$ cat src/rtl/cw_deserializer.sv
// Serial-to-parallel front end for the (31,16) burst-error-correcting decoder.
// Collects sof-aligned channel bits into N-bit codewords behind a one-entry valid/ready output register.
module cw_deserializer #(
    parameter int N  = 31,
    parameter int CW = $clog2(N)
) (
    input  logic         clk,
    input  logic         rst_n,
    input  logic         sin_valid,
    input  logic         sin_data,
    input  logic         sin_sof,
    output logic         cw_valid,
    input  logic         cw_ready,
    output logic [0:N-1] cw_data,
    output logic         overflow,
    output logic         sync_err
);

    typedef enum logic [0:0] {
        ST_HUNT = 1'b0,
        ST_FILL = 1'b1
    } state_t;

    localparam logic [CW-1:0] IDX_ZERO = CW'(1'b0);
    localparam logic [CW-1:0] IDX_ONE  = CW'(1'b1);
    localparam logic [CW-1:0] IDX_LAST = CW'(N - 1);

    state_t         state_r;
    logic [CW-1:0]  idx_r;
    logic [0:N-1]   frame_r;
    logic [0:N-1]   cw_data_r;
    logic           cw_valid_r;
    logic           overflow_r;
    logic           sync_err_r;

    logic [0:N-1]   word_s;
    logic           complete_s;
    logic           handshake_s;
    logic           load_s;
    logic           drop_s;

    // Completed word includes the final bit arriving this cycle, so it can load at the same edge.
    always_comb begin
        word_s        = frame_r;
        word_s[idx_r] = sin_data;
    end

    // Frame completion and output-register admission decisions.
    always_comb begin
        complete_s  = sin_valid && !sin_sof && (state_r == ST_FILL) && (idx_r == IDX_LAST);
        handshake_s = cw_valid_r && cw_ready;
        load_s      = complete_s && (!cw_valid_r || cw_ready);
        drop_s      = complete_s && cw_valid_r && !cw_ready;
    end

    // Framing FSM: hunts for sof, then fills bit positions; a sof mid-frame restarts capture.
    always_ff @(posedge clk or negedge rst_n) begin
        if (!rst_n) begin
            state_r    <= ST_HUNT;
            idx_r      <= IDX_ZERO;
            frame_r    <= {N{1'b0}};
            sync_err_r <= 1'b0;
        end else begin
            sync_err_r <= 1'b0;
            if (sin_valid) begin
                if (sin_sof) begin
                    frame_r[0] <= sin_data;
                    idx_r      <= IDX_ONE;
                    sync_err_r <= (state_r == ST_FILL);
                    state_r    <= ST_FILL;
                end else begin
                    case (state_r)
                        ST_HUNT: begin
                            state_r <= ST_HUNT;
                        end
                        ST_FILL: begin
                            frame_r[idx_r] <= sin_data;
                            if (idx_r == IDX_LAST) begin
                                idx_r   <= IDX_ZERO;
                                state_r <= ST_HUNT;
                            end else begin
                                idx_r <= idx_r + IDX_ONE;
                            end
                        end
                        default: begin
                            idx_r   <= IDX_ZERO;
                            state_r <= ST_HUNT;
                        end
                    endcase
                end
            end else begin
                idx_r <= idx_r;
            end
        end
    end

    // One-entry output register: a finished frame loads when empty or draining, otherwise it is dropped.
    always_ff @(posedge clk or negedge rst_n) begin
        if (!rst_n) begin
            cw_valid_r <= 1'b0;
            cw_data_r  <= {N{1'b0}};
            overflow_r <= 1'b0;
        end else begin
            overflow_r <= drop_s;
            if (load_s) begin
                cw_data_r  <= word_s;
                cw_valid_r <= 1'b1;
            end else if (handshake_s) begin
                cw_valid_r <= 1'b0;
            end else begin
                cw_valid_r <= cw_valid_r;
            end
        end
    end

    assign cw_valid = cw_valid_r;
    assign cw_data  = cw_data_r;
    assign overflow = overflow_r;
    assign sync_err = sync_err_r;

    cw_deserializer_checker #(
        .N  (N),
        .CW (CW)
    ) u_checker (
        .clk      (clk),
        .rst_n    (rst_n),
        .idx      (idx_r),
        .cw_valid (cw_valid_r),
        .cw_ready (cw_ready),
        .cw_data  (cw_data_r)
    );

endmodule

// Invariants of the deserializer: bit index stays in range and a stalled codeword is held.
module cw_deserializer_checker #(
    parameter int N  = 31,
    parameter int CW = $clog2(N)
) (
    input logic          clk,
    input logic          rst_n,
    input logic [CW-1:0] idx,
    input logic          cw_valid,
    input logic          cw_ready,
    input logic [0:N-1]  cw_data
);

    localparam logic [CW-1:0] IDX_LAST = CW'(N - 1);

    idx_in_range: assert property (@(posedge clk) disable iff (!rst_n)
        idx <= IDX_LAST);

    stall_holds: assert property (@(posedge clk) disable iff (!rst_n)
        (cw_valid && !cw_ready) |=> (cw_valid && $stable(cw_data)));

endmodule
$ cat config.mk
export PLATFORM = asap7
export DESIGN_NAME = cw_deserializer
export DESIGN_NICKNAME = d
export VERILOG_FILES = /design/src/rtl/cw_deserializer.sv
export SDC_FILE = /design/constraint.sdc
export NUM_CORES = 1
export LEC_CHECK = 0
export BUFFER_PORTS_ARGS = -buffer_cell BUFx4_ASAP7_75t_R
export CORE_MARGIN = 1.2
export CORE_UTILIZATION = 36
export CORNER = TC
export CTS_CLUSTER_SIZE = 25
export DETAILED_ROUTE_END_ITERATION = 8
export SLEW_MARGIN = 20
export SYNTH_ARGS = -nofsm -noshare
export SYNTH_HDL_FRONTEND = slang
export SYNTH_SLANG_ARGS = --single-unit
$ cat constraint.sdc
# times in ps, capacitances in fF
create_clock -name clk -period 260 [get_ports clk]
set_clock_uncertainty 15 [all_clocks]
set_input_delay 13 -clock clk [delete_from_list [all_inputs] [get_ports clk]]
set_output_delay 13 -clock clk [all_outputs]
set_load 2 [all_outputs]
==> results of run 1 <==
[area by class of cell]
class,instances,area [um^2],share of cell area (%)
multi-input cells,279,34.3,40.3
flip-flops and latches,70,26.5,31.2
repair buffers,133,14.2,16.7
tie cells,70,3.06,3.60
well taps,98,2.86,3.36
inverters,46,2.11,2.49
clock buffers,15,1.85,2.18
clock inverters,1,0.0875,0.103
[path summary, 6_finish.rpt]
check | cells past startpoint | to | slack [ps] | start
setup reg to reg | 5 | cw_data[28]$_DFFE_PN0P_ | -11 | idx_r[3]$_DFFE_PN0P_
setup / recovery | 5 | cw_data[28]$_DFFE_PN0P_ | -11 | idx_r[3]$_DFFE_PN0P_
hold / removal | 4 | idx_r[0]$_DFFE_PN0P_ | 4 | sin_valid
hold reg to reg | 1 | cw_data[2]$_DFFE_PN0P_ | 43 | cw_data[2]$_DFFE_PN0P_
max in group asynchronous | 5 | frame_r[14]$_DFFE_PN0P_ | 174 | rst_n
min in group asynchronous | 5 | cw_data[25]$_DFFE_PN0P_ | 6 | rst_n
[power by group through the flow]
stage | Sequential [W] | Clock (W) | Combinational [W]
detailed placement | 0.000316 | 0 | 0.000221
CTS | 0.000307 | 0.000249 | 0.000249
global placement | 0.000315 | 0 | 0.000219
floorplan | 0.000312 | 0 | 0.000165
global route | 0.000309 | 0.000261 | 0.000272
finish | 0.000308 | 0.000248 | 0.000264
[kinds of logic (layout without fill, tap and decap cells)]
logic type	after synthesis	count (layout)	share of synthesized area (%)
flops	70	70	40.7
xor+xnor	1	1	0.246
other cells	1	70	0.0672
buf+inv	96	195	9.29
simple gates	157	157	23.6
compound gates	121	121	26.0
[worst max-delay path, stage by stage, from the launching register on]
cell	delay, ps
DFFASRHQNx1	74
OR3x2	42
OR3x1	35
BUFx6f	30
OR5x1	45
OA21x2	21
[through the flow]
step / area, um^2 / setup slack [ps]
3_5_place_dp: 78.4 / -22.3
5_1_grt: 85.1 / -14.9
6_report: 85.1 / -11.4
4_1_cts: 83.3 / -7.57
3_3_place_gp: 78.4 / -18.4
2_1_floorplan: 68.7 / -36.4
[layer usage]
metal	routed length, um	up-vias	track usage [%]	share of wire [%]
M1	-	1871	-	-
M2	629	2909	19.0	38
M3	828	354	16.5	50
M4	157	48	2.38	9.5
M5	39	0	1.78	2.4
M6	0	0	0	0
M7	0	-	0	0
[cell usage in the layout, fill, tap and decap left out, drive strengths merged, types with 13 or more instances in the layout]
master and count:
AND4 13, OR3 14, AND5 21, BUF 148, INV 47, AO21 27
OA31 19, AO31 15, OA21 14, OR4 23, AOI21 42, DFFASRHQN 70
AND3 32, TIEHI 70
[sequential cells by signal, indices dropped and copies added (netlist names)]
name,count
cw_data,31
frame_r,30
idx_r,5
cw_valid,1
overflow,1
state_r,1
sync_err,1
[what timing repair did]
item	in CTS	in global routing
gates cloned	1	0
hold buffers	10	1
endpoints found under the hold margin	77	3
setup buffers	9	4
pin swaps	3	8
endpoints found under the setup margin	55	52
==> impl_metrics.csv, run 1 <==
group,metric,value,unit
run_status,status,"finished with violations",
run_status,violations,"negative setup slack",
floorplan,core,177,um^2
cts,cts_buffer_depth,2,
power_and_ir_drop,p_comb_share,32.2,%
critical_path,worstSetupPathType,"flop to flop",
yosys,yosysMostFrequentCell,"DFFASRHQNx1",
cts,path_clk_slew,24,ps
power_and_ir_drop,power_density,9640,mW/mm^2
yosys,synth_commonest_cells,"70 x DFFASRHQNx1, 46 x INVx1, 43 x BUFx2, 42 x AOI21x1, 32 x AND3x1",
power_and_ir_drop,clockPowerShare,30.2,%
job,drv_cap,0,
power_and_ir_drop,p_seq_share,37.6,%
global_route,grt_pass1_vias,4646,
global_route,grt_max_degree,71,
critical_path,cp.required,304,ps
routing,vias_per_cell,7.28,
cts,cts-root-buf,"BUFx4",
yosys,synthFlopType,"DFFASRHQNx1",
final_layout,area_delta_synth_final,30.6,%
global_route,grt_usage,8.14,%
final_layout,final_util,48.0,%
power_and_ir_drop,p_int,0.000545,W
yosys,syn_inst,446,
sta,timing.slew.headroom,57.5,%
yosys,ys_warn_count,1,
sta,whs,3.93,ps
sta,worstMarginPinSlew,136,ps
sta,setup_violations,34,
global_route,overflow,0,
placement,port_buffers,39,
routing,ant_nets,0,
yosys,syn_area,65.1,um^2
floorplan,die_w,15.9,um
final_layout,layout.nets,615,
final_layout,antenna_cells,0,
yosys,syn_avg_cell_area,0.146,um^2
final_layout,final_cells,712,
routing,drt_iter0_markers,120,
critical_path,cp-end-kind,"flop",
sta,rsz0062_at_grt,"yes",
placement,dpl.hpwl,1.15,mm
global_route,grt_pass1_wl,2.55,mm
floorplan,ios,40,
power_and_ir_drop,power.total,0.000820,W
yosys,yosysUniqueCellTypes,31,
cts,clkLatencyLatePin,65,ps
sta,min_period,271,ps
floorplan,die_h,15.9,um
power_and_ir_drop,switching_share,33.5,%
routing,route.detailed.drc,0,
placement,gp_congestion,0.587,
routing,vias,5182,
critical_path,start_kind,"flop",
routing,drtPass1Iterations,4,
yosys,synth_top_cell_by_area,"DFFASRHQNx1",
worst_hold_path,hp-class,"input port to flop",
power_and_ir_drop,power_switching,0.000275,W
floorplan,rows,49,
sta,timing.setup.tns,-208,ps
cts,cts_buffers,9,
yosys,ys_async_sr_fraction,100,%
final_layout,fillerInstances,895,
sta,worst_slack,-11.4,ps
critical_path,path_max_fanout,16,
floorplan,initial_utilization,36.8,%
sta,finalMaxSlewViolations,0,
cts,htreeDepth,3,
final_layout,drive_gt1_share,40.4,%
power_and_ir_drop,p_leak,79.7,nW
sta,fin_crit_sh,104,%
power_and_ir_drop,ir_drop,0.00277,V
placement,dp.cells,671,
floorplan,die-area,251,um^2
sta,fmax,3680,MHz
critical_path,crit_arrival,316,ps
yosys,ys_seq_elements,70,
sta,final_hold_viol_count,0,
yosys,synth_top_area_share,40.7,%
cts,cts_tree,"done",
routing,drt_wl_total,1.65,mm
routing,wl_per_cell,2.32,um
yosys,synthTopCellsByArea,"DFFASRHQNx1 41%, AOI21x1 7.5%, OA31x2 6.4%, AO31x2 5.4%, BUFx2 4.8%",
cts,cts.sinks,70,
yosys,yosysSeqAreaShare,40.7,%
No activity file was read; power rests on OpenSTA's default activity.
==> inputs of run 2 (changes only) <==
- SKIP_LAST_GASP: default -> 1
- SLEW_MARGIN: 20 -> default
==> run 2 against run 1 <==
  * The flow still finishes with violations (negative setup slack)
  * Non-clock buffer count increased by 4
  * Register-to-register slack got worse by 2 ps
  * Die area unchanged
  * Via count increased by 0.69%
  * Highest routed layer unchanged
  * Utilization rose by 0.066 points
  * Critical path depth stayed put
  * Maximum frequency decreased by 0.79%
  * Sequential share of layout area barely moved
  * First-iteration DRC count increased by 7.5%
  * Sequential power about the same
  * Flip-flop and latch count is the same
==> impl_metrics.csv, run 2 (synthesis gave the netlist of run 1 again) <==
group,metric,value,unit
sta,fin_crit_sh,105,%
global_route,grt_max_degree,71,
sta,setup_violations,36,
cts,cts-root-buf,"BUFx4",
final_layout,area_delta_synth_final,30.8,%
sta,finalMaxSlewViolations,0,
cts,cts_tree,"done",
global_route,grt_usage,8.14,%
critical_path,critPathTopFamily,"simple AND/OR/NAND/NOR gates",
critical_path,crit_buf_inv,1,
routing,wl_per_cell,2.34,um
critical_path,ff2ff_setup_slack,-14,ps
cts,cts_buffers,9,
routing,vias,5218,
power_and_ir_drop,ir_drop,0.00291,V
routing,drtPass1Iterations,4,
sta,worstMarginPinSlew,134,ps
final_layout,largest_register_ffs,31,
critical_path,reg2reg_depth,5,
critical_path,rr_endpoint,"cw_data[28]$_DFFE_PN0P_",
routing,route.detailed.drc,0,
worst_hold_path,min_path_cells,4,
final_layout,final_cells,716,
run_status,violations,"negative setup slack",
critical_path,crit_chain,"OR3x2 > OR3x1 > BUFx6f > OR5x1 > OA21x2",
critical_path,path_max_fanout,16,
cts,path_clk_slew,23,ps
final_layout,layout.nets,619,
final_layout,drive_gt1_share,40.6,%
routing,drt_iter0_markers,129,
floorplan,die_w,15.9,um
routing,drt_wl_total,1.68,mm
cts,cts_buffer_depth,2,
worst_hold_path,hp-class,"input port to flop",
global_route,grt_pass1_vias,4640,
cts,clkLatencyLatePin,65,ps
sta,worst_slack,-13.6,ps
final_layout,antenna_cells,0,
sta,rsz0062_at_grt,"yes",
critical_path,crit_arrival,318,ps
floorplan,initial_utilization,36.8,%
floorplan,core,177,um^2
routing,vias_per_cell,7.29,
critical_path,worstSetupPathType,"flop to flop",
sta,final_hold_viol_count,0,
global_route,grt_pass1_wl,2.55,mm
cts,htreeDepth,3,
sta,fmax,3660,MHz
job,drv_cap,0,
global_route,overflow,0,
sta,timing.slew.headroom,58.2,%
floorplan,ios,40,
critical_path,crit_slowest_cell,"DFFASRHQNx1",
sta,min_period,274,ps
critical_path,cp.required,304,ps
floorplan,die_h,15.9,um
critical_path,start_kind,"flop",
placement,gp_congestion,0.587,
power_and_ir_drop,power_density,9670,mW/mm^2
final_layout,layout_common_cells,"70 x DFFASRHQNx1, 70 x TIEHIx1, 52 x BUFx3",
critical_path,worstReg2RegStart,"idx_r[3]$_DFFE_PN0P_",
power_and_ir_drop,p_leak,79.4,nW
sta,timing.setup.tns,-197,ps
critical_path,critPathMaxStageDelay,75,ps
floorplan,die-area,251,um^2
placement,dp.cells,671,
floorplan,rows,49,
worst_hold_path,min-delay-start,"sin_valid",
worst_hold_path,hold_end,"state_r$_DFFE_PN0P_",
cts,cts.sinks,70,
critical_path,cp-end-kind,"flop",
run_status,status,"finished with violations",
routing,ant_nets,0,
placement,dpl.hpwl,1.15,mm
placement,port_buffers,39,
## run 2: cell types whose count changed in the layout (fill, tap and decap cells not counted), sizes merged
cell	change
BUF	+4
## run 2: worst min-delay path: stages
cell,delay [ps]
BUFx2,15
BUFx4,24
BUFx3,25
AO21x1,23
## run 2: timing repair
| action | CTS | global route |
|---|---|---|
| setup buffers | 9 | 5 |
| endpoints found under the setup margin | 55 | 52 |
| pin swaps | 2 | 11 |
| endpoints found under the hold margin | 77 | 3 |
| gates cloned | 1 | 3 |
| hold buffers | 10 | 1 |
## run 2: where the power goes
| part | internal [W] | switching (W) | total (W) | leakage (nW) |
|---|---|---|---|---|
| sequential | 0.000288 | 0.0000205 | 0.000308 | 13.0 |
| clock | 0.000132 | 0.000115 | 0.000247 | 2.47 |
| combinational | 0.000128 | 0.000141 | 0.000268 | 64.0 |
| total | 0.000548 | 0.000276 | 0.000824 | 79.4 |
## run 2: cell type report
class,count,area (um^2)
fillers,894,92.0
clock inverters,1,0.0875
tie cells,70,3.06
well taps,98,2.86
flip-flops and latches,70,26.5
repair buffers,137,14.4
multi-input cells,279,34.2
inverters,46,2.10
clock buffers,15,1.85
## run 2: layer usage
| metal | vias up | routed length, um | track usage (%) |
|---|---|---|---|
| M7 | - | 0 | 0 |
| M6 | 0 | 0 | 0 |
| M5 | 0 | 37 | 1.78 |
| M4 | 44 | 165 | 2.38 |
| M3 | 346 | 838 | 16.4 |
| M2 | 2949 | 635 | 19.0 |
| M1 | 1879 | - | - |
## run 2: how the worst max path moves through the flow
stage,start,endpoint,depth (start not counted),slack [ps]
after global placement,idx_r[3]$_DFFE_PN0P_,cw_data[28]$_DFFE_PN0P_,5,-18
after detailed placement,idx_r[2]$_DFFE_PN0P_,cw_data[24]$_DFFE_PN0P_,6,-22
final,idx_r[3]$_DFFE_PN0P_,cw_data[28]$_DFFE_PN0P_,5,-14
after CTS,idx_r[3]$_DFFE_PN0P_,cw_data[28]$_DFFE_PN0P_,5,-8
after floorplan,idx_r[3]$_DFFE_PN0P_,cw_data[1]$_DFFE_PN0P_,7,-36
after global routing,idx_r[3]$_DFFE_PN0P_,cw_data[28]$_DFFE_PN0P_,5,-15
## run 2: metrics by stage
stage	util, %	hold slack (ps)	total power (W)	setup WS [ps]	cell area [um^2]
floorplan	-	-23.2	0.000476	-36.4	68.7
global placement	44.3	33.5	0.000535	-18.4	78.4
detailed placement	44.3	34.3	0.000537	-22.3	78.4
CTS	47.0	0.174	0.000804	-7.57	83.3
global route	48.1	2.24	0.000846	-14.8	85.2
finish	48.1	4.87	0.000824	-13.6	85.2
==> inputs of run 3 (changes only) <==
- CTS_BUF_LIST: default -> BUFx16f_ASAP7_75t_R
==> run 3 against run 2 <==
  * The flow still finishes with violations (negative setup slack)
  * Cell count decreased by 1.7%
  * Clock power increased by 56%
  * Sequential power about the same
  * Largest cell class unchanged
  * Clock-buffer cell count fell by 6
  * Largest power group is now clock
  * Critical endpoint unchanged
  * Hold slack got worse by 2.4 ps
  * Maximum frequency increased by 1.1%
  * Via count shrank 1.8%
  * Die area stayed put
  * Combinational power decreased by 7.8%
  * Critical path depth is the same
  * Global-route usage fell by 0.062 points
  * Non-clock buffer count down 12
  * Highest routed layer unchanged
==> impl_metrics.csv, run 3 (synthesis gave the netlist of run 1 again) <==
group,metric,value,unit
floorplan,ios,40,
final_layout,antenna_cells,0,
sta,fin_crit_sh,104,%
final_layout,layout_common_cells,"70 x DFFASRHQNx1, 70 x TIEHIx1, 49 x BUFx3",
final_layout,final_cells,704,
cts,path_clk_slew,11,ps
routing,drtPass1Iterations,4,
sta,setup_violations,33,
global_route,grt_usage,8.07,%
global_route,grt_pass1_wl,2.53,mm
critical_path,crit_chain,"OR3x2 > OR3x1 > BUFx6f > OR5x1 > OA21x2",
routing,wl_per_cell,2.34,um
power_and_ir_drop,p_leak,79.1,nW
global_route,overflow,0,
sta,worst_slack,-10.7,ps
final_layout,layout.nets,607,
routing,vias,5123,
sta,final_hold_viol_count,0,
run_status,violations,"negative setup slack",
floorplan,initial_utilization,36.8,%
cts,cts.sinks,70,
placement,dpl.hpwl,1.15,mm
placement,gp_congestion,0.587,
critical_path,critPathTopFamily,"simple AND/OR/NAND/NOR gates",
critical_path,cp-end-kind,"flop",
final_layout,area_delta_synth_final,29.3,%
floorplan,rows,49,
floorplan,core,177,um^2
power_and_ir_drop,power_density,11200,mW/mm^2
placement,place_ws,-22.3,ps
floorplan,die_h,15.9,um
floorplan,die-area,251,um^2
critical_path,cp.required,286,ps
worst_hold_path,hp-class,"input port to flop",
cts,cts-root-buf,"BUFx16f",
sta,rsz0062_at_grt,"yes",
final_layout,drive_gt1_share,38.0,%
cts,htreeDepth,3,
sta,whs,2.47,ps
sta,finalMaxSlewViolations,0,
placement,dp.cells,671,
cts,cts_tree,"done",
routing,ant_nets,0,
job,drv_cap,0,
sta,timing.slew.headroom,39.9,%
cts,cts_buffer_depth,2,
cts,clkLatencyLatePin,50,ps
global_route,grt_pass1_vias,4615,
final_layout,fillerInstances,899,
routing,route.detailed.drc,0,
power_and_ir_drop,ir_drop,0.00384,V
final_layout,largest_register_ffs,31,
critical_path,crit_slowest_cell,"DFFASRHQNx1",
cts,cts_buffers,9,
routing,drt_wl_total,1.65,mm
global_route,grt_max_degree,71,
run_status,status,"finished with violations",
sta,min_period,271,ps
critical_path,path_max_fanout,16,
critical_path,start_kind,"flop",
floorplan,die_w,15.9,um
critical_path,critPathMaxStageDelay,71,ps
critical_path,crit_buf_inv,1,
sta,fmax,3690,MHz
critical_path,worstSetupPathType,"flop to flop",
critical_path,crit_arrival,296,ps
routing,drt_iter0_markers,115,
routing,vias_per_cell,7.28,
placement,port_buffers,39,
sta,worstMarginPinSlew,192,ps
==> run 3: cell types whose count changed in the layout (fill, tap and decap cells not counted), sizes merged <==
cell	before	now
BUF	152	134
INV	47	53
==> run 3: path summary, 6_finish.rpt <==
kind / start / end / slack (ps) / depth (start not counted)
setup / recovery: idx_r[2]$_DFFE_PN0P_ / cw_data[28]$_DFFE_PN0P_ / -11 / 5
hold / removal: sin_sof / state_r$_DFFE_PN0P_ / 2 / 3
setup reg to reg: idx_r[2]$_DFFE_PN0P_ / cw_data[28]$_DFFE_PN0P_ / -11 / 5
hold reg to reg: cw_data[2]$_DFFE_PN0P_ / cw_data[2]$_DFFE_PN0P_ / 43 / 1
max in group asynchronous: rst_n / cw_data[5]$_DFFE_PN0P_ / 167 / 3
min in group asynchronous: rst_n / cw_data[26]$_DFFE_PN0P_ / 11 / 3
==> run 3: final cells by class <==
class	instances	area, um^2	area share [%]
Multi-Input combinational cell	279	33.3	39.5
Sequential cell	70	26.5	31.5
Timing Repair Buffer	125	13.1	15.6
Tie cell	70	3.06	3.64
Clock buffer	9	2.89	3.43
Tap cell	98	2.86	3.39
Inverter	46	2.04	2.42
Clock inverter	7	0.408	0.485
==> run 3: power by group <==
group	switching, W	total (W)	internal, W
logic	0.000133	0.000247	0.000114
registers	0.0000201	0.000311	0.000291
clock network	0.000142	0.000385	0.000243
==> run 3: tightest hold or removal path, stage by stage <==
cell and delay (ps):
BUFx2 15, BUFx4 29, AO21x1 23
==> run 3: through the flow <==
| stage | total power, W | utilization, % | setup TNS, ps | instance area [um^2] |
|---|---|---|---|---|
| CTS | 0.000939 | 47.0 | -174 | 83.3 |
| floorplan | 0.000476 | - | -808 | 68.7 |
| global placement | 0.000535 | 44.3 | -563 | 78.4 |
| finish | 0.000944 | 47.5 | -150 | 84.2 |
| global route | 0.000970 | 47.5 | -339 | 84.2 |
| detailed placement | 0.000537 | 44.3 | -721 | 78.4 |
==> run 3: timing repair <==
item / in CTS / in global routing
cloned: 1 / 1
endpoints found under the hold margin: 74 / 5
hold buffers: 4 / 1
resized for setup: 19 / 11
endpoints found under the setup margin: 53 / 49
setup buffers: 7 / 3
pin swaps: 3 / 4
==> run 3: routing by layer <==
layer  share of wire (%)  wire length (um)  global-route usage [%]  vias to the layer above
M7                     0                 0                       0                        -
M6                     0                 0                       0                        0
M5                   2.1                34                    1.80                        0
M4                   9.5               157                    2.31                       42
M3                    50               821                    16.4                      302
M2                    38               632                    18.8                     2922
M1                     -                 -                       -                     1857
